Note: the PDK is modified. The flow below ran on IHP SG13G2 with a modified .lib file, in which the cells' delays, pin capacitances and power were randomly rescaled. The results are therefore not those of the original IHP SG13G2. The other PDK files (.lef, .gds, wire RC) are unchanged.

$ cat src/rtl/tug_pkg.sv
// Shared types and constants for the tug-of-war playfield.
package tug_pkg;

    typedef enum logic [1:0] {
        PLAY = 2'd0,
        LWIN = 2'd1,
        RWIN = 2'd2,
        OVER = 2'd3
    } tug_state_t;

    localparam logic [1:0] WIN_NONE = 2'b00;
    localparam logic [1:0] WIN_L    = 2'b01;
    localparam logic [1:0] WIN_R    = 2'b10;

endpackage

$ cat src/rtl/tug_score.sv
// Saturating round-score counter; holds at MAX_SCORE instead of wrapping.
module tug_score
    import tug_pkg::*;
#(
    parameter int PTS_W     = 3,
    parameter int MAX_SCORE = 7
) (
    input  logic             clk,
    input  logic             reset,
    input  logic             inc,
    output logic [PTS_W-1:0] count,
    output logic             atMax
);

    localparam logic [PTS_W-1:0] MAX_V = PTS_W'(MAX_SCORE);

    logic [PTS_W-1:0] r_count;

    always_ff @(posedge clk) begin
        if (reset) begin
            r_count <= '0;
        end else if (inc && (r_count != MAX_V)) begin
            r_count <= r_count + 1'b1;
        end
    end

    assign count = r_count;
    assign atMax = (r_count == MAX_V);

endmodule

$ cat src/rtl/tug_field.sv
// N-light tug-of-war field: light position, round wins at both ends,
// per-player scores and match-over.
//
//  state | meaning
//  PLAY  | rally in progress, light shown at pos
//  LWIN  | left took the round, waiting for nextRound
//  RWIN  | right took the round, waiting for nextRound
//  OVER  | a score reached MAX_SCORE, only reset leaves
module tug_field
    import tug_pkg::*;
#(
    parameter int N_LIGHTS  = 9,
    parameter int PTS_W     = 3,
    parameter int MAX_SCORE = 7
) (
    input  logic                clk,
    input  logic                reset,
    input  logic                L,
    input  logic                R,
    input  logic                nextRound,
    output logic [N_LIGHTS-1:0] lights,
    output logic [PTS_W-1:0]    score_l,
    output logic [PTS_W-1:0]    score_r,
    output logic [1:0]          winner,
    output logic                gameOver
);

    localparam int                POS_W   = $clog2(N_LIGHTS);
    localparam logic [POS_W-1:0]  CENTER  = POS_W'(N_LIGHTS / 2);
    localparam logic [POS_W-1:0]  LAST    = POS_W'(N_LIGHTS - 1);
    localparam logic [PTS_W-1:0]  LAST_PT = PTS_W'(MAX_SCORE - 1);
    localparam logic [N_LIGHTS-1:0] ONE   = N_LIGHTS'(1);

    tug_state_t       r_state;
    tug_state_t       w_next_state;
    logic [POS_W-1:0] r_pos;
    logic [POS_W-1:0] w_next_pos;
    logic [1:0]       r_final;
    logic             w_inc_l;
    logic             w_inc_r;
    logic             w_move_l;
    logic             w_move_r;
    logic [PTS_W-1:0] w_score_l;
    logic [PTS_W-1:0] w_score_r;
    logic             w_atmax_l;
    logic             w_atmax_r;

    assign w_move_l = L & ~R;
    assign w_move_r = R & ~L;

    always_ff @(posedge clk) begin
        if (reset) begin
            r_state <= PLAY;
            r_pos   <= CENTER;
            r_final <= WIN_NONE;
        end else begin
            r_state <= w_next_state;
            r_pos   <= w_next_pos;
            if (w_inc_l) begin
                r_final <= WIN_L;
            end else if (w_inc_r) begin
                r_final <= WIN_R;
            end
        end
    end

    // The winning point is the one that brings a score from MAX-1 to MAX.
    always_comb begin
        w_next_state = r_state;
        w_next_pos   = r_pos;
        w_inc_l      = 1'b0;
        w_inc_r      = 1'b0;
        unique case (r_state)
            PLAY: begin
                if (nextRound) begin
                    w_next_pos = CENTER;
                end else if (w_move_r) begin
                    if (r_pos == '0) begin
                        w_inc_r      = 1'b1;
                        w_next_state = (w_score_r == LAST_PT) ? OVER : RWIN;
                    end else begin
                        w_next_pos = r_pos - 1'b1;
                    end
                end else if (w_move_l) begin
                    if (r_pos == LAST) begin
                        w_inc_l      = 1'b1;
                        w_next_state = (w_score_l == LAST_PT) ? OVER : LWIN;
                    end else begin
                        w_next_pos = r_pos + 1'b1;
                    end
                end
            end
            LWIN, RWIN: begin
                if (nextRound) begin
                    w_next_state = PLAY;
                    w_next_pos   = CENTER;
                end
            end
            OVER: begin
                w_next_state = OVER;
            end
            default: begin
                w_next_state = PLAY;
                w_next_pos   = CENTER;
            end
        endcase
    end

    always_comb begin
        lights = '0;
        winner = WIN_NONE;
        unique case (r_state)
            PLAY:    lights = ONE << r_pos;
            LWIN:    winner = WIN_L;
            RWIN:    winner = WIN_R;
            OVER:    winner = r_final;
            default: winner = WIN_NONE;
        endcase
    end

    tug_score #(
        .PTS_W     (PTS_W),
        .MAX_SCORE (MAX_SCORE)
    ) u_score_l (
        .clk   (clk),
        .reset (reset),
        .inc   (w_inc_l),
        .count (w_score_l),
        .atMax (w_atmax_l)
    );

    tug_score #(
        .PTS_W     (PTS_W),
        .MAX_SCORE (MAX_SCORE)
    ) u_score_r (
        .clk   (clk),
        .reset (reset),
        .inc   (w_inc_r),
        .count (w_score_r),
        .atMax (w_atmax_r)
    );

    assign score_l  = w_score_l;
    assign score_r  = w_score_r;
    assign gameOver = w_atmax_l | w_atmax_r;

endmodule
$ cat config.mk
export PLATFORM = ihp-sg13g2
export DESIGN_NAME = tug_field
export DESIGN_NICKNAME = d
export VERILOG_FILES = /design/src/rtl/tug_pkg.sv /design/src/rtl/tug_score.sv /design/src/rtl/tug_field.sv
export SDC_FILE = /design/constraint.sdc
export NUM_CORES = 1
export LEC_CHECK = 0
export BUFFER_PORTS_ARGS = -buffer_cell sg13g2_buf_2
export CORE_AREA = 35 35 98 101
export CTS_CLUSTER_DIAMETER = 80
export DETAILED_ROUTE_END_ITERATION = 7
export DIE_AREA = 0 0 133 136
export LIB_FILES = /design/modified/sg13g2_stdcell_typ_1p20V_25C.lib
export PLACE_DENSITY = 0.66
export REMOVE_ABC_BUFFERS = 1
export SKIP_CTS_REPAIR_TIMING = 1
export SKIP_LAST_GASP = 1
export SYNTH_ARGS = -nofsm -noshare
export SYNTH_HDL_FRONTEND = slang
export SYNTH_SLANG_ARGS = --single-unit
$ cat constraint.sdc
create_clock -name clk -period 3.7 [get_ports clk]
set_input_delay 0.555 -clock clk [delete_from_list [all_inputs] [get_ports clk]]
set_output_delay 0.555 -clock clk [all_outputs]
set_load 0.02 [all_outputs]
$ cat ihp-sg13g2_excerpts/config.mk
# Excerpt of ihp-sg13g2/config.mk
# The design's config.mk overrides what is set with ?=.
export DONT_USE_CELLS += \
sg13g2_lgcp_1 \
sg13g2_sighold \
sg13g2_slgcp_1 \
sg13g2_dfrbp_2
export MIN_ROUTING_LAYER    ?= Metal2
export MAX_ROUTING_LAYER    ?= Metal5
$ cat ihp-sg13g2_excerpts/tech.lef
# Excerpt of ihp-sg13g2/lef/sg13g2_tech.lef
LAYER Metal1
  TYPE ROUTING ;
  DIRECTION HORIZONTAL ;
  PITCH 0.42 ;
  WIDTH 0.16 ;
END Metal1
LAYER Metal2
  TYPE ROUTING ;
  DIRECTION VERTICAL ;
  PITCH 0.48 ;
  WIDTH 0.20 ;
END Metal2
LAYER Metal3
  TYPE ROUTING ;
  DIRECTION HORIZONTAL ;
  PITCH 0.42 ;
  WIDTH 0.20 ;
END Metal3
LAYER Metal4
  TYPE ROUTING ;
  DIRECTION VERTICAL ;
  PITCH 0.48 ;
  WIDTH 0.20 ;
END Metal4
LAYER Metal5
  TYPE ROUTING ;
  DIRECTION HORIZONTAL ;
  PITCH 0.42 ;
  WIDTH 0.20 ;
END Metal5
# Excerpt of ihp-sg13g2/lef/sg13g2_stdcell.lef
SITE CoreSite
  CLASS CORE ;
  SIZE 0.48 BY 3.78 ;
END CoreSite
$ cat ihp-sg13g2_excerpts/setRC.tcl
# Excerpt of ihp-sg13g2/setRC.tcl
# kohm/um and pF/um, for estimates until the routed wires are extracted.
set_layer_rc -layer Metal2 -resistance 2.53519E-03 -capacitance 1.69121E-04
set_layer_rc -layer Metal3 -resistance 1.54329E-03 -capacitance 1.82832E-04
set_layer_rc -layer Metal4 -resistance 6.31424E-04 -capacitance 1.66454E-04
set_layer_rc -layer Metal5 -resistance 6.84051E-04 -capacitance 8.57431E-05
set_wire_rc -signal -resistance 2.07259E-03 -capacitance 1.73072E-04
set_wire_rc -clock -resistance 2.48603E-03 -capacitance 1.44812E-04
$ cat ihp-sg13g2_excerpts/modified/cells.lib
/* modified .lib: these are not the original PDK's values */
/* An excerpt, not the whole library; the values are the modified ones that the flow read. Cells:
   for some kinds of gate, the type with the most instances after synthesis of run 1. It also covers
   part of the worst setup path after layout of run 1. Some of that path's arcs have their delay
   table, with only the index points near the path's slews and loads. The other tables are samples,
   cut to their first index points. Everything else is left out. */
/* /design/modified/sg13g2_stdcell_typ_1p20V_25C.lib (modified) */
library (sg13g2_stdcell_typ_1p20V_25C) {
  delay_model : table_lookup;
  capacitive_load_unit (1,pf);
  leakage_power_unit : "1pW";
  time_unit : "1ns";
  voltage_unit : "1V";
  nom_voltage : 1.2;
  power_lut_template (POWER_7x7ds1) {
    variable_1 : input_transition_time;
    variable_2 : total_output_net_capacitance;
  }
  lu_table_template (TIMING_DELAY_7x7ds1) {
    variable_1 : input_net_transition;
    variable_2 : total_output_net_capacitance;
  }
  power_lut_template (passive_POWER_7x1ds1) {
    variable_1 : input_transition_time;
  }
  cell (sg13g2_a21oi_1) {
    area : 9.072;
    cell_leakage_power : 120.201;
    pin (Y) {
      direction : "output";
      function : "!((A1*A2)+B1)";
      max_capacitance : 0.3;
      timing () {
        related_pin : "A1";
        timing_sense : negative_unate;
        timing_type : combinational;
        cell_rise (TIMING_DELAY_7x7ds1) {
          index_1 ("0.0186, 0.0966, 0.174");
          index_2 ("0.001, 0.0234");
          values ( \
            "0.0464411, 0.176916", \
            "0.0719213, 0.20905", \
            "0.0858692, 0.236067" \
          );
        }
      }
      internal_power () {
        related_pin : "B1";
        rise_power (POWER_7x7ds1) {
          index_1 ("0.0186, 0.0966");
          index_2 ("0.001, 0.0234");
          values ( \
            "0.00231502, 0.00277691", \
            "0.00225366, 0.00252001" \
          );
        }
      }
    }
    pin (A1) {
      direction : "input";
      capacitance : 0.00244128;
      rise_capacitance : 0.0024186;
      fall_capacitance : 0.00246396;
    }
    pin (A2) {
      direction : "input";
      capacitance : 0.00247009;
      rise_capacitance : 0.00250761;
      fall_capacitance : 0.00243256;
    }
    pin (B1) {
      direction : "input";
      capacitance : 0.00233141;
      rise_capacitance : 0.00238853;
      fall_capacitance : 0.00227431;
    }
  }
  cell (sg13g2_and2_1) {
    area : 9.072;
    cell_leakage_power : 151.371;
    pin (X) {
      direction : "output";
      function : "(A*B)";
      max_capacitance : 0.3;
      timing () {
        related_pin : "A";
        timing_sense : positive_unate;
        timing_type : combinational;
        cell_rise (TIMING_DELAY_7x7ds1) {
          index_1 ("0.0186, 0.0966");
          index_2 ("0.001, 0.0234, 0.039");
          values ( \
            "0.0815459, 0.166151, 0.219906", \
            "0.121139, 0.206941, 0.260603" \
          );
        }
      }
    }
    pin (A) {
      direction : "input";
      capacitance : 0.00302565;
      rise_capacitance : 0.0030278;
      fall_capacitance : 0.00302348;
    }
    pin (B) {
      direction : "input";
      capacitance : 0.00301798;
      rise_capacitance : 0.0030815;
      fall_capacitance : 0.00295446;
    }
  }
  cell (sg13g2_buf_1) {
    area : 7.2576;
    cell_leakage_power : 165.475;
    pin (X) {
      direction : "output";
      function : "A";
      max_capacitance : 0.3;
      timing () {
        related_pin : "A";
        timing_sense : positive_unate;
        timing_type : combinational;
        cell_fall (TIMING_DELAY_7x7ds1) {
          index_1 ("0.0186, 0.0966, 0.174");
          index_2 ("0.001, 0.0234, 0.039, 0.0648");
          values ( \
            "0.0906411, 0.185573, 0.245571, 0.344289", \
            "0.147028, 0.244474, 0.304586, 0.403383", \
            "0.181324, 0.281158, 0.341458, 0.440518" \
          );
        }
      }
    }
    pin (A) {
      direction : "input";
      capacitance : 0.00187861;
      rise_capacitance : 0.00190297;
      fall_capacitance : 0.00185426;
    }
  }
  cell (sg13g2_buf_2) {
    area : 9.072;
    pin (X) {
      direction : "output";
      function : "A";
      max_capacitance : 0.6;
      timing () {
        related_pin : "A";
        timing_sense : positive_unate;
        timing_type : combinational;
        cell_rise (TIMING_DELAY_7x7ds1) {
          index_1 ("0.174, 0.3294");
          index_2 ("0.001, 0.0468");
          values ( \
            "0.202501, 0.327538", \
            "0.262802, 0.395113" \
          );
        }
      }
    }
    pin (A) {
      direction : "input";
      capacitance : 0.00217399;
      rise_capacitance : 0.00221029;
      fall_capacitance : 0.00213768;
    }
  }
  cell (sg13g2_dfrbpq_1) {
    area : 48.9888;
    cell_leakage_power : 566.673;
    pin (Q) {
      direction : "output";
      function : "IQ";
      max_capacitance : 0.3;
      timing () {
        related_pin : "CLK";
        timing_sense : non_unate;
        timing_type : rising_edge;
        cell_fall (TIMING_DELAY_7x7ds1) {
          index_1 ("0.0966, 0.174");
          index_2 ("0.0234, 0.039, 0.0648");
          values ( \
            "0.266601, 0.304131, 0.365797", \
            "0.293876, 0.331365, 0.393011" \
          );
        }
      }
    }
    pin (CLK) {
      direction : "input";
      capacitance : 0.00232653;
      rise_capacitance : 0.00249425;
      fall_capacitance : 0.00213085;
      internal_power () {
        rise_power (passive_POWER_7x1ds1) {
          index_1 ("0.0186, 0.0966");
          values ( \
            "0.00994212, 0.00959445" \
          );
        }
      }
    }
    pin (D) {
      direction : "input";
      capacitance : 0.00119248;
      rise_capacitance : 0.00118401;
      fall_capacitance : 0.00120096;
    }
    pin (RESET_B) {
      direction : "input";
      capacitance : 0.00427279;
      rise_capacitance : 0.00428114;
      fall_capacitance : 0.00426584;
    }
    ff (IQ,IQN) {
      clear : "RESET_B'";
      clocked_on : "CLK";
      next_state : "D";
    }
  }
  cell (sg13g2_inv_1) {
    area : 5.4432;
    cell_leakage_power : 58.593;
    pin (Y) {
      direction : "output";
      function : "!(A)";
      max_capacitance : 0.3;
      timing () {
        related_pin : "A";
        timing_sense : negative_unate;
        timing_type : combinational;
        cell_rise (TIMING_DELAY_7x7ds1) {
          index_1 ("0.0186, 0.0966, 0.174");
          index_2 ("0.001, 0.0234, 0.039");
          values ( \
            "0.0257059, 0.106121, 0.160171", \
            "0.0497917, 0.159224, 0.215427", \
            "0.0618241, 0.201288, 0.264046" \
          );
        }
      }
    }
    pin (A) {
      direction : "input";
      capacitance : 0.00349829;
      rise_capacitance : 0.00356142;
      fall_capacitance : 0.00343517;
    }
  }
  cell (sg13g2_nand2b_1) {
    area : 9.072;
    cell_leakage_power : 160.772;
    pin (Y) {
      direction : "output";
      function : "!(!A_N*B)";
      max_capacitance : 0.3;
      timing () {
        related_pin : "A_N";
        timing_sense : positive_unate;
        timing_type : combinational;
        cell_rise (TIMING_DELAY_7x7ds1) {
          index_1 ("0.0186, 0.0966, 0.174");
          index_2 ("0.001, 0.0234");
          values ( \
            "0.0593825, 0.134022", \
            "0.0974029, 0.172693", \
            "0.121381, 0.19736" \
          );
        }
      }
    }
    pin (A_N) {
      direction : "input";
      capacitance : 0.00239913;
      rise_capacitance : 0.00243115;
      fall_capacitance : 0.00236712;
    }
    pin (B) {
      direction : "input";
      capacitance : 0.00323715;
      rise_capacitance : 0.00336377;
      fall_capacitance : 0.00311053;
    }
  }
  cell (sg13g2_nor2_1) {
    area : 7.2576;
    cell_leakage_power : 140.141;
    pin (Y) {
      direction : "output";
      function : "!(A+B)";
      max_capacitance : 0.3;
      internal_power () {
        related_pin : "B";
        rise_power (POWER_7x7ds1) {
          index_1 ("0.0186, 0.0966");
          index_2 ("0.001, 0.0234");
          values ( \
            "0.00182498, 0.00216632", \
            "0.00175682, 0.00195938" \
          );
        }
      }
    }
    pin (A) {
      direction : "input";
      capacitance : 0.00285824;
      rise_capacitance : 0.00283145;
      fall_capacitance : 0.00288503;
    }
    pin (B) {
      direction : "input";
      capacitance : 0.00274392;
      rise_capacitance : 0.0028132;
      fall_capacitance : 0.00267462;
    }
  }
  cell (sg13g2_nor4_1) {
    area : 10.8864;
    pin (Y) {
      direction : "output";
      function : "!(A+B+C+D)";
      max_capacitance : 0.3;
      timing () {
        related_pin : "C";
        timing_sense : negative_unate;
        timing_type : combinational;
        cell_rise (TIMING_DELAY_7x7ds1) {
          index_1 ("0.0186, 0.0966");
          index_2 ("0.001, 0.0234");
          values ( \
            "0.128873, 0.481203", \
            "0.160467, 0.515311" \
          );
        }
      }
    }
    pin (A) {
      direction : "input";
      capacitance : 0.00280754;
      rise_capacitance : 0.00277526;
      fall_capacitance : 0.00283982;
    }
    pin (B) {
      direction : "input";
      capacitance : 0.00282282;
      rise_capacitance : 0.00281424;
      fall_capacitance : 0.00283139;
    }
    pin (C) {
      direction : "input";
      capacitance : 0.00279399;
      rise_capacitance : 0.002807;
      fall_capacitance : 0.00278097;
    }
    pin (D) {
      direction : "input";
      capacitance : 0.00266263;
      rise_capacitance : 0.00274899;
      fall_capacitance : 0.00257629;
    }
  }
  cell (sg13g2_o21ai_1) {
    area : 9.072;
    cell_leakage_power : 117.775;
    pin (Y) {
      direction : "output";
      function : "!((A1+A2)*B1)";
      max_capacitance : 0.3;
      timing () {
        related_pin : "A1";
        timing_sense : negative_unate;
        timing_type : combinational;
        cell_rise (TIMING_DELAY_7x7ds1) {
          index_1 ("0.0186, 0.0966");
          index_2 ("0.001, 0.0234, 0.039");
          values ( \
            "0.0594889, 0.199028, 0.294576", \
            "0.08486, 0.227868, 0.323668" \
          );
        }
      }
    }
    pin (A1) {
      direction : "input";
      capacitance : 0.00337155;
      rise_capacitance : 0.00346418;
      fall_capacitance : 0.00327892;
    }
    pin (A2) {
      direction : "input";
      capacitance : 0.0033406;
      rise_capacitance : 0.00352754;
      fall_capacitance : 0.00315366;
    }
    pin (B1) {
      direction : "input";
      capacitance : 0.00320963;
      rise_capacitance : 0.00329962;
      fall_capacitance : 0.00311964;
    }
  }
  cell (sg13g2_or2_1) {
    area : 9.072;
    cell_leakage_power : 201.066;
    pin (X) {
      direction : "output";
      function : "(A+B)";
      max_capacitance : 0.3;
      timing () {
        related_pin : "A";
        timing_sense : positive_unate;
        timing_type : combinational;
        cell_fall (TIMING_DELAY_7x7ds1) {
          index_1 ("0.0186, 0.0966, 0.174");
          index_2 ("0.001, 0.0234, 0.039");
          values ( \
            "0.127038, 0.215605, 0.264963", \
            "0.167261, 0.256954, 0.306357", \
            "0.195355, 0.287355, 0.337136" \
          );
        }
      }
    }
    pin (A) {
      direction : "input";
      capacitance : 0.00288844;
      rise_capacitance : 0.00287738;
      fall_capacitance : 0.00289948;
    }
    pin (B) {
      direction : "input";
      capacitance : 0.00268763;
      rise_capacitance : 0.00274828;
      fall_capacitance : 0.00262697;
    }
  }
  cell (sg13g2_tiehi) {
    area : 7.2576;
    cell_leakage_power : 67.9373;
    pin (L_HI) {
      direction : "output";
      function : "1";
    }
  }
  cell (sg13g2_xor2_1) {
    area : 14.5152;
    cell_leakage_power : 162.639;
    pin (X) {
      direction : "output";
      function : "(A^B)";
      max_capacitance : 0.3;
      timing () {
        related_pin : "A";
        timing_sense : non_unate;
        timing_type : combinational;
        cell_rise (TIMING_DELAY_7x7ds1) {
          index_1 ("0.0186, 0.0966");
          index_2 ("0.001, 0.0234");
          values ( \
            "0.0810422, 0.26312", \
            "0.120529, 0.308798" \
          );
        }
      }
    }
    pin (A) {
      direction : "input";
      capacitance : 0.00649216;
      rise_capacitance : 0.00656942;
      fall_capacitance : 0.00641487;
    }
    pin (B) {
      direction : "input";
      capacitance : 0.00580324;
      rise_capacitance : 0.00589495;
      fall_capacitance : 0.00571153;
    }
  }
}
Results with the modified .lib:
# ---- Yosys cells after proc, flatten, opt, wreduce, memory -nomap -nowiden
# Index checks and enable logic that the tools add are counted.
dict set report totals {
  ff_bits 14
  latch_bits 0
  mem_bits_rw 0
  romBits 0
  input_bits 5
  out_inout_bits 18
  elab_cells 73
  n_memories 0
}
dict set report op_classes {
  addsub 4
  n_mul 0
  n_div 0
  magnitude_cmp 0
  eq_ne 18
  shift 1
  mux 29
  n_bitwise 5
  n_reduce_logical 10
}
# operator n
set op_table {}
lappend op_table {{2-to-1 mux 4 bit} 6}
lappend op_table {{inequality test 3 bit, second input constant} 5}
lappend op_table {{2-to-1 mux 2 bit} 7}
lappend op_table {{equality test 3 bit, second input constant} 4}
lappend op_table {{2-to-1 mux 1 bit} 12}
lappend op_table {{inequality test 4 bit, second input constant} 3}
lappend op_table {{case mux 2 bit (3 select lines)} 2}
lappend op_table {{AND reduction 5 bit} 2}
lappend op_table {{2-to-1 mux 9 bit} 1}
lappend op_table {{left shift 1 x 4 -> 9 bit, first input constant} 1}
lappend op_table {{case mux 4 bit (2 select lines)} 1}
lappend op_table {{adder 3 x 1 -> 3 bit, second input constant} 2}
lappend op_table {{adder 4 x 1 -> 4 bit, second input constant} 1}
lappend op_table {{equality test 2 bit, second input constant} 2}
lappend op_table {{equality test 4 bit, second input constant} 1}
lappend op_table {{logical NOT 4 bit} 1}
lappend op_table {{inequality test 2 bit, second input constant} 2}
lappend op_table {{nonzero test 2 bit} 2}
lappend op_table {{OR reduction 2 bit} 2}
lappend op_table {{subtractor 4 x 1 -> 4 bit, second input constant} 1}
lappend op_table {{AND 1 bit} 2}
lappend op_table {{equality test 2 x 1 -> 1 bit, second input constant} 1}
lappend op_table {{logical AND 1 bit} 2}
lappend op_table {{logical NOT 2 bit} 1}
lappend op_table {{2 further kinds} 3}

# ---- Logic depth before layout (Yosys ltp)
# Gate-level depths: netlist of run 1.
dict set report depth {
  word_depth 7
  depth_mapped 7
}

# ---- Cells and area by module
# Synthesis of run 1 repeated with hierarchy kept, for this count alone.
dict set report unflattened {
  hier_cells 125
  area_unflattened_um2 1767.1
}
# mod n_inst cells_per_inst area_each_um2 seq_area_each_um2
set modules_own_cells {}
lappend modules_own_cells {tug_field 1 95 1270.0 391.9}
lappend modules_own_cells {tug_score 2 15 248.6 147.0}

# ---- Least setup slack after synthesis of run 1
# OpenSTA, ideal clock, no wires.
dict set report synth_path {
  path_kind {register -> output}
  from {reg r_pos[1]}
  to {out lights[3]}
  arrival_ns 1.118
  required_time_ns 3.145
  path_slack_ns 2.027
  path_stages_with_launch 5
  path_buffers 1
  cell_sequence {dfrbpq_1 -> buf_1 -> nor2b_1 -> nand3_1 -> nor3_1}
}
dict set report synth_via {
  elab_chain_len 2
}
# item line
set synth_rtl {}
lappend synth_rtl {{start, declared} tug_field.sv:36} ;# logic [POS_W-1:0] r_pos;
lappend synth_rtl {{start signal, assigned} tug_field.sv:58} ;# r_pos <= w_next_pos;
lappend synth_rtl {{left shift 1 x 4 -> 9 bit} tug_field.sv:113} ;# PLAY: lights = ONE << r_pos;
lappend synth_rtl {{2-to-1 mux 9 bit} tug_field.sv:112} ;# unique case (r_state)
lappend synth_rtl {{end, declared} tug_field.sv:21} ;# output logic [N_LIGHTS-1:0] lights,
# No other way between the ends.

# ---- Final worst setup path of run 1
dict set report layout_path {
  from {reg r_pos[0]}
  to {out lights[4]}
}
# Same word-level chain as after synthesis.

# ---- Use of the excerpt's cells after synthesis of run 1
# lib_cell n total_area_um2
set synth_cells_by_type {}
lappend synth_cells_by_type {nor2_1 17 123.4}
lappend synth_cells_by_type {dfrbpq_1 14 685.8}
lappend synth_cells_by_type {a21oi_1 11 99.8}
lappend synth_cells_by_type {o21ai_1 10 90.7}
lappend synth_cells_by_type {nand2b_1 8 72.6}
lappend synth_cells_by_type {inv_1 7 38.1}
lappend synth_cells_by_type {nor4_1 6 65.3}
lappend synth_cells_by_type {buf_1 6 43.5}
lappend synth_cells_by_type {and2_1 5 45.4}
lappend synth_cells_by_type {or2_1 3 27.2}
lappend synth_cells_by_type {xor2_1 2 29.0}
lappend synth_cells_by_type {buf_2 1 9.1}
lappend synth_cells_by_type {tiehi 1 7.3}
lappend synth_cells_by_type {{other types (13)} 37 409.9}
lappend synth_cells_by_type {total 128 1747.1}

# ---- Worst setup path after layout of run 1, arc by arc
# Extracted parasitics: loads include the wires, and delays are computed at the effective capacitance, not at the whole load.
dict set report layout_path_start {
  path_kind {register -> output}
  launch_clk_at_ns 0.2971
}
# lib_cell arc edge_in_out input_wire_delay_ns in_slew_ns output_load_pF cell_delay_ns out_arrival_ns
set layout_arcs {}
lappend layout_arcs {dfrbpq_1 CLK->Q rise->fall 0.0000 0.1154 0.0314 0.2924 0.5894}
lappend layout_arcs {buf_1 A->X fall->fall 0.0002 0.1099 0.0285 0.2704 0.8601}
lappend layout_arcs {or2_1 A->X fall->fall 0.0002 0.1627 0.0151 0.2490 1.1093}
lappend layout_arcs {nor4_1 C->Y fall->rise 0.0001 0.0885 0.0044 0.2104 1.3198}
lappend layout_arcs {buf_2 A->X rise->rise 0.0000 0.1901 0.0246 0.2732 1.5930}
dict set report layout_capture {
  arrival_ns 1.5935
  required_time_ns 3.1450
  path_slack_ns 1.5515
}

Results with the modified .lib:
==> results.cfg, run 1 <==
[grt]
grt.total_usage_pct = 2.77
grt_overflow = 0
antenna_found_initial = 0
first_global_vias = 921
grt_max_degree = 9
grt_pass1_wl_mm = 5.69

[floorplanning]
ios = 23
die_x_microns = 133
die-area_sq_mm = 0.0181
die_h_microns = 136
nWellTaps = 0
initial_utilization_pct = 45.9
design.core.area_sq_mm = 0.00380
row_count = 16

[logic_synthesis]
syn_area_sq_mm = 0.00175
synth_ff_type = dfrbpq_1
synth-compound-area-share_pct = 14.9
synth_top_area_share_pct = 39.3
synth_comb_area_leader = simple AND/OR/NAND/NOR gates
syn_avg_cell_area_sq_um = 13.7
synth_cells = 128
synth.area.top_cells = dfrbpq_1, nor2_1, a21oi_1
yosysSeqAreaShare_pct = 39.3
synthMuxAreaShare_pct = 0
synth-xor-area-share_pct = 1.66
ys_types = 26
ys_warn_count = 1
synth_area_leader_cell = dfrbpq_1
synth_seq_cells = 14
synthSimpleGateAreaFrac_pct = 36.3

[routing]
wl_metal2_mm = 1.93
metal3_length_mm = 1.67
vias_per_cell = 5.82
wirelength_mm = 3.64
wl_per_cell_microns = 22.3
drcViolationCount = 0
wl_metal4_microns = 34
dr_total_vias = 948
ant_nets = 0
first_pass_iters = 4
drtIter0Drc = 47

[placed_design]
place_inst = 160
hpwl_mm = 3.05
portBuffers = 22
gp_congestion = 0.533

[min_path]
whs_path_depth = 2
hp-class = flip-flop to flip-flop

[finish]
insertedDiodeCount = 0
drive_gt1_share_pct = 16.6
nNetsFinal = 170
area_growth_pct = 15.7
finalNonFillerCells = 163
utilization_pct = 53.1

[clock_network]
cts.clk_slew.worst_paths_ns = 0.12
clkLatencyLatePin_ns = 0.30
cts_buffer_depth = 2
cts_root_buf = buf_2
tritoncts = done
numCtsBuffers = 3
ctsHtreeMaxLevel = 1
clock_sinks = 14

[setup_path]
required_ns = 3.14
cp-end-kind = output port
reg2reg_depth = 5
critPathMaxFanout = 7
worstSetupStartpointType = flip-flop
critPathArrivalTime_ns = 1.59
critPathKind = flip-flop to output port

[sta]
fin_crit_sh_pct = 58.1
worst_hold_slack_ns = 0.360
skew_ns = 0.00311
setup-violations-final = 0
drv_slew = 0
fmax_mhz = 465
final-hold-violation-count = 0
drv_fanout = 0
layout_min_cycle_time_ns = 2.15
worst_pin_slew_ns = 0.436
rsz0062_at_grt = no
relSlewSlack_pct = 82.6
setup-tns-final_ns = 0

[pwr]
irDropWorstVdd_v = 0.000820
power_leakage_nw = 138
p_per_area_mw_per_mm2 = 128
total_power_w = 0.000259

[run_status]
outcome = finished clean

[job]
drv_cap = 0
==> cell type report <==
class                           count  area (sq um)
Multi-Input combinational cell     97           925
Inverter                            7          38.1
Fill cell                         237          1780
Clock buffer                        3          27.2
Timing Repair Buffer               28           243
Tie cell                           14           102
Sequential cell                    14           686
==> logic make-up after synthesis <==
logic type	after synthesis
DFF	14
AOI/OAI and AO/OA	27
other	1
buffers and inverters	16
xor gates and xnor gates	2
and+or+nand+nor	68
==> state kept, by name, indices dropped and copies added (netlist names) <==
signal,cells
r_state,2
u_score_l.count,3
r_final,2
r_pos,4
u_score_r.count,3
==> final timing paths <==
path / from / end / slack (ns)
min: r_final[0]$_SDFFE_PP0P_ / r_final[0]$_SDFFE_PP0P_ / 0.36
max reg2reg: r_pos[0]$_SDFFE_PP0P_ / u_score_r.count[1]$_SDFFE_PP0P_ / 1.99
max: r_pos[0]$_SDFFE_PP0P_ / lights[4] / 1.55
min reg2reg: r_final[0]$_SDFFE_PP0P_ / r_final[0]$_SDFFE_PP0P_ / 0.36
==> Yosys cell counts, types with 3 or more instances <==
cell / instances
nand2b_1: 8
and2_1: 5
inv_1: 7
nor2_1: 17
nor3_1: 8
nor2b_1: 4
a21oi_1: 11
or2_1: 3
a22oi_1: 4
nor4_1: 6
buf_1: 6
dfrbpq_1: 14
nand3_1: 7
nand2_1: 4
o21ai_1: 10
==> critical path: stages (launching register included) <==
cell	delay (ns)
dfrbpq_1	0.29
buf_1	0.27
or2_1	0.25
nor4_1	0.21
buf_2	0.27
==> cell usage in the layout, fill, tap and decap left out <==
master,instances
buf_2,25
nor2_1,17
dfrbpq_1,14
tiehi,14
a21oi_1,11
o21ai_1,10
nor3_1,8
nand2b_1,8
inv_1,7
nand3_1,7
nor4_1,6
buf_1,6
and2_1,5
nor2b_1,4
nand2_1,4
a22oi_1,4
or2_1,3
xor2_1,2
nor4_2,2
and4_1,2
or4_1,1
nand3b_1,1
a221oi_1,1
a21o_1,1
==> routing by layer <==
| layer | global-route usage (%) | part of all wire [%] |
|---|---|---|
| Metal2 | 7.02 | 53 |
| Metal3 | 4.36 | 46 |
| Metal4 | 0 | 0.93 |
| Metal5 | 0 | 0 |
==> through the flow <==
step / cell area, sq um / setup slack (ns)
after CTS: 2020 / 1.54
after floorplan: 1750 / 2.17
final: 2020 / 1.55
after global placement: 1990 / 1.83
after global routing: 2020 / 1.42
after detailed placement: 1990 / 1.77
==> power by group <==
part           switching (W)  internal (W)
clock network      0.0000250     0.0000139
logic              0.0000202     0.0000127
registers         0.00000373      0.000183
total              0.0000489      0.000210
(Power assumes the default switching activity.)
==> run 2: changes to the inputs <==
- clock period: 3.7 -> 2.2 ns (I/O delays scaled with it)
Results with the modified .lib:
==> run 2 against run 1 <==
Core utilization stayed put. Register-to-register slack got worse by 1.5 ns. Non-clock buffer count unchanged. Worst setup slack worse by 1.1 ns. Worst hold slack got worse by 0.11 ns. Critical path type unchanged. Critical endpoint is now lights[8]. Largest power group unchanged.
==> results.cfg, run 2 (synthesis results as in run 1) <==
[sta]
setup-tns-final_ns = 0
layout_min_cycle_time_ns = 1.73
fmax_mhz = 577
drv_fanout = 0
final-hold-violation-count = 0
skew_ns = 0.0136
fin_crit_sh_pct = 78.8
setup-violations-final = 0
rsz0062_at_grt = no
worst_pin_slew_ns = 0.429
drv_slew = 0
relSlewSlack_pct = 82.9

[finish]
nNetsFinal = 170
largest_reg_flops = 4
finalNonFillerCells = 163
largest-register = r_pos
area_growth_pct = 15.7
nFillCells = 239
final_cell_mix = buf_2, nor2_1, dfrbpq_1, tiehi, a21oi_1
drive_gt1_share_pct = 16.6
insertedDiodeCount = 0
final_common_cell = buf_2

[routing]
vias_per_cell = 5.91
wl_per_cell_microns = 23.4
first_pass_iters = 4
ant_nets = 0
drcViolationCount = 0
dr_total_vias = 963
drtIter0Drc = 61
wirelength_mm = 3.82

[floorplanning]
nWellTaps = 0
die_h_microns = 136
die_x_microns = 133
ios = 23
design.core.area_sq_mm = 0.00380
row_count = 16
die-area_sq_mm = 0.0181
initial_utilization_pct = 45.9

[pwr]
power_leakage_nw = 138
p_sw_w = 0.0000888
p_per_area_mw_per_mm2 = 219
p_int_w = 0.000353
switching_share_pct = 20.1
power_frac_comb_pct = 12.9
irDropWorstVdd_v = 0.00113
power_frac_clock_pct = 16.0
p_seq_share_pct = 71.1

[clock_network]
cts_buffer_depth = 2
numCtsBuffers = 3
tritoncts = done
cts.clk_slew.worst_paths_ns = 0.13
cts_root_buf = buf_2
clkLatencyLatePin_ns = 0.32
clock_sinks = 14
ctsHtreeMaxLevel = 1

[grt]
grt_max_degree = 9
grt_pass1_wl_mm = 5.75
grt.total_usage_pct = 2.87
grt_overflow = 0
first_global_vias = 912
antenna_found_initial = 0

[min_path]
hp-class = input pin to flip-flop

[setup_path]
cp-end-kind = output port
critPathMaxFanout = 8
worstSetupStartpointType = flip-flop
critPathArrivalTime_ns = 1.40
critPathKind = flip-flop to output port
required_ns = 1.87

[run_status]
outcome = finished clean

[placed_design]
place_inst = 160
portBuffers = 22
gp_congestion = 0.543
hpwl_mm = 3.11

[job]
drv_cap = 0
==> run 2: cell counts in the layout (fill, tap and decap cells not counted) <==
Identical to the previous run, type by type.
==> run 2: worst paths after layout <==
check / slack [ns] / to / cells past startpoint / start
worst min register to register: 0.37 / r_final[0]$_SDFFE_PP0P_ / 2 / r_final[0]$_SDFFE_PP0P_
worst min-delay path: 0.25 / r_state[0]$_SDFFE_PP0P_ / 2 / reset
worst max-delay path: 0.47 / lights[8] / 3 / r_state[1]$_SDFFE_PP0P_
worst max register to register: 0.50 / u_score_l.count[1]$_SDFFE_PP0P_ / 4 / r_state[1]$_SDFFE_PP0P_
==> run 2: through the flow <==
step	hold slack (ns)	utilization (%)	setup WS, ns	power (W)	cell area (sq um)
floorplan	0.304	-	0.731	0.000360	1750
global placement	0.334	52.4	0.611	0.000380	1990
detailed placement	0.343	52.4	0.556	0.000381	1990
CTS	0.251	53.1	0.456	0.000445	2020
global route	0.241	53.1	0.325	0.000461	2020
finish	0.247	53.1	0.466	0.000442	2020
==> run 2: cell type report <==
cell class	count	area (sq um)	share of cell area, %
multi-input combinational	97	925	45.8
timing repair buffer	28	243	12.0
sequential	14	686	33.9
inverter	7	38.1	1.89
clock buffer	3	27.2	1.35
tie	14	102	5.03
==> run 2: routing by layer <==
| layer | wire length (microns) | vias up | track usage [%] |
|---|---|---|---|
| Metal4 | 58 | 0 | 0 |
| Metal3 | 1760 | 15 | 4.42 |
| Metal2 | 2000 | 435 | 7.43 |
| Metal1 | - | 513 | - |
| Metal5 | 0 | - | 0 |
==> run 2: power groups by stage <==
stage | clock [W] | sequential, W | combinational (W)
finish | 0.0000705 | 0.000314 | 0.0000571
global placement | 0 | 0.000324 | 0.0000553
global route | 0.0000822 | 0.000315 | 0.0000636
detailed placement | 0 | 0.000324 | 0.0000574
CTS | 0.0000735 | 0.000314 | 0.0000574
floorplan | 0 | 0.000324 | 0.0000361
==> run 2: critical path: stages, from the launching register on <==
cell and delay [ns]:
dfrbpq_1 0.30, or4_1 0.45, nor2_1 0.12, buf_2 0.21
==> run 3: changes to the inputs <==
- PLACE_DENSITY: 0.66 -> 0.68
- clock period: 2.2 -> 1.5 ns (I/O delays scaled with it)
Results with the modified .lib:
==> run 3 against run 2 <==
The flow now finishes with violations (negative setup slack). Sequential power increased by 47%. Clock power rose by 43%. Worst setup slack got worse by 0.60 ns. Sequential share of layout area fell by 4.0 points. Register-to-register slack got worse by 0.63 ns. Total power is 50% higher. Combinational power up 71%. Largest cell class unchanged. Highest routed layer unchanged.
==> results.cfg, run 3 (synthesis results as in run 1) <==
[run_status]
violations = negative setup slack
outcome = finished with violations

[clock_network]
cts_root_buf = buf_2
cts_buffer_depth = 2
numCtsBuffers = 3
clkLatencyLatePin_ns = 0.30
tritoncts = done
clock_sinks = 14
ctsHtreeMaxLevel = 1
cts.clk_slew.worst_paths_ns = 0.13

[finish]
largest-register = r_pos
utilization_pct = 61.2
drive_gt1_share_pct = 28.8
largest_reg_flops = 4
area_growth_pct = 33.2
final_common_cell = buf_2
nNetsFinal = 184
final_cell_mix = buf_2, buf_1, nor2_1, tiehi, a21oi_1
insertedDiodeCount = 0

[sta]
layout_min_cycle_time_ns = 1.63
relSlewSlack_pct = 82.9
drv_fanout = 0
final-hold-violation-count = 0
fin_crit_sh_pct = 109
worst_pin_slew_ns = 0.429
setup_ws_ns = -0.130
drv_slew = 0
rsz0062_at_grt = yes
fmax_mhz = 613
setup-violations-final = 14
skew_ns = 0.00216

[grt]
grt_max_degree = 9
grt.total_usage_pct = 2.94
grt_overflow = 0
grt_pass1_wl_mm = 5.97
antenna_found_initial = 0
first_global_vias = 957

[routing]
dr_total_vias = 1030
wirelength_mm = 4.21
first_pass_iters = 4
drtIter0Drc = 28
vias_per_cell = 5.82
drcViolationCount = 0
ant_nets = 0
wl_per_cell_microns = 23.8

[placed_design]
dpl_worst_slack_ns = -0.0300
hpwl_mm = 3.30
gp_congestion = 0.545
portBuffers = 22

[floorplanning]
design.core.area_sq_mm = 0.00380
die_x_microns = 133
nWellTaps = 0
ios = 23
initial_utilization_pct = 45.9
row_count = 16
die_h_microns = 136
die-area_sq_mm = 0.0181

[pwr]
total_power_w = 0.000662
irDropWorstVdd_v = 0.00531
power_leakage_nw = 130
p_seq_share_pct = 69.9
p_sw_w = 0.000134
power_frac_comb_pct = 14.7
p_int_w = 0.000528
p_per_area_mw_per_mm2 = 284
switching_share_pct = 20.2
power_frac_clock_pct = 15.3

[setup_path]
required_ns = 1.68
cp-end-kind = flip-flop
critPathArrivalTime_ns = 1.81
critPathKind = flip-flop to flip-flop
r2r_slack_ns = -0.13
worstSetupStartpointType = flip-flop
critPathMaxFanout = 7

[job]
drv_cap = 0

[min_path]
hp-class = input pin to flip-flop
[run 3: changes by cell type in the layout (fill, tap and decap cells not counted), sizes merged]
cell / change
buf: +14
[run 3: final cells by class]
cell class	instances	area (sq um)
Multi-Input combinational cell	97	1020
Inverter	7	38.1
Sequential cell	14	697
Tie cell	14	102
Timing Repair Buffer	42	446
Clock buffer	3	27.2
Fill cell	207	1480
[run 3: path summary, 6_finish.rpt]
| kind | start | end | depth (start not counted) |
|---|---|---|---|
| max | r_pos[1]$_SDFFE_PP0P_ | u_score_r.count[1]$_SDFFE_PP0P_ | 5 |
| min reg2reg | r_final[0]$_SDFFE_PP0P_ | r_final[0]$_SDFFE_PP0P_ | 2 |
| max reg2reg | r_pos[1]$_SDFFE_PP0P_ | u_score_r.count[1]$_SDFFE_PP0P_ | 5 |
| min | reset | u_score_l.count[2]$_SDFFE_PP0P_ | 2 |
[run 3: critical path: stages, from the launching register on]
cell and delay, ns:
dfrbpq_2 0.26, or4_1 0.31, buf_1 0.18, nor4_2 0.41, and4_1 0.30, nor3_1 0.06
[run 3: power by group through the flow]
stage / clock network [W] / logic, W / registers (W)
2_1_floorplan: 0 / 0.0000529 / 0.000475
3_3_place_gp: 0 / 0.0000829 / 0.000474
3_5_place_dp: 0 / 0.0000857 / 0.000475
4_1_cts: 0.000104 / 0.0000861 / 0.000460
5_1_grt: 0.000117 / 0.000107 / 0.000464
6_report: 0.000101 / 0.0000976 / 0.000463
[run 3: per-stage QoR]
stage	std cells	hold slack, ns	setup TNS (ns)	area (sq um)
floorplan	132	0.280	0	1750
global placement	170	0.328	0	2070
detailed placement	170	0.319	-0.0300	2070
CTS	173	0.192	-1.58	2090
global route	177	0.218	-2.50	2330
finish	177	0.232	-0.861	2330
[run 3: metal layers]
layer,track usage [%],wire [microns]
Metal2,7.51,2220
Metal3,4.61,1940
Metal4,0,55
Metal5,0,0
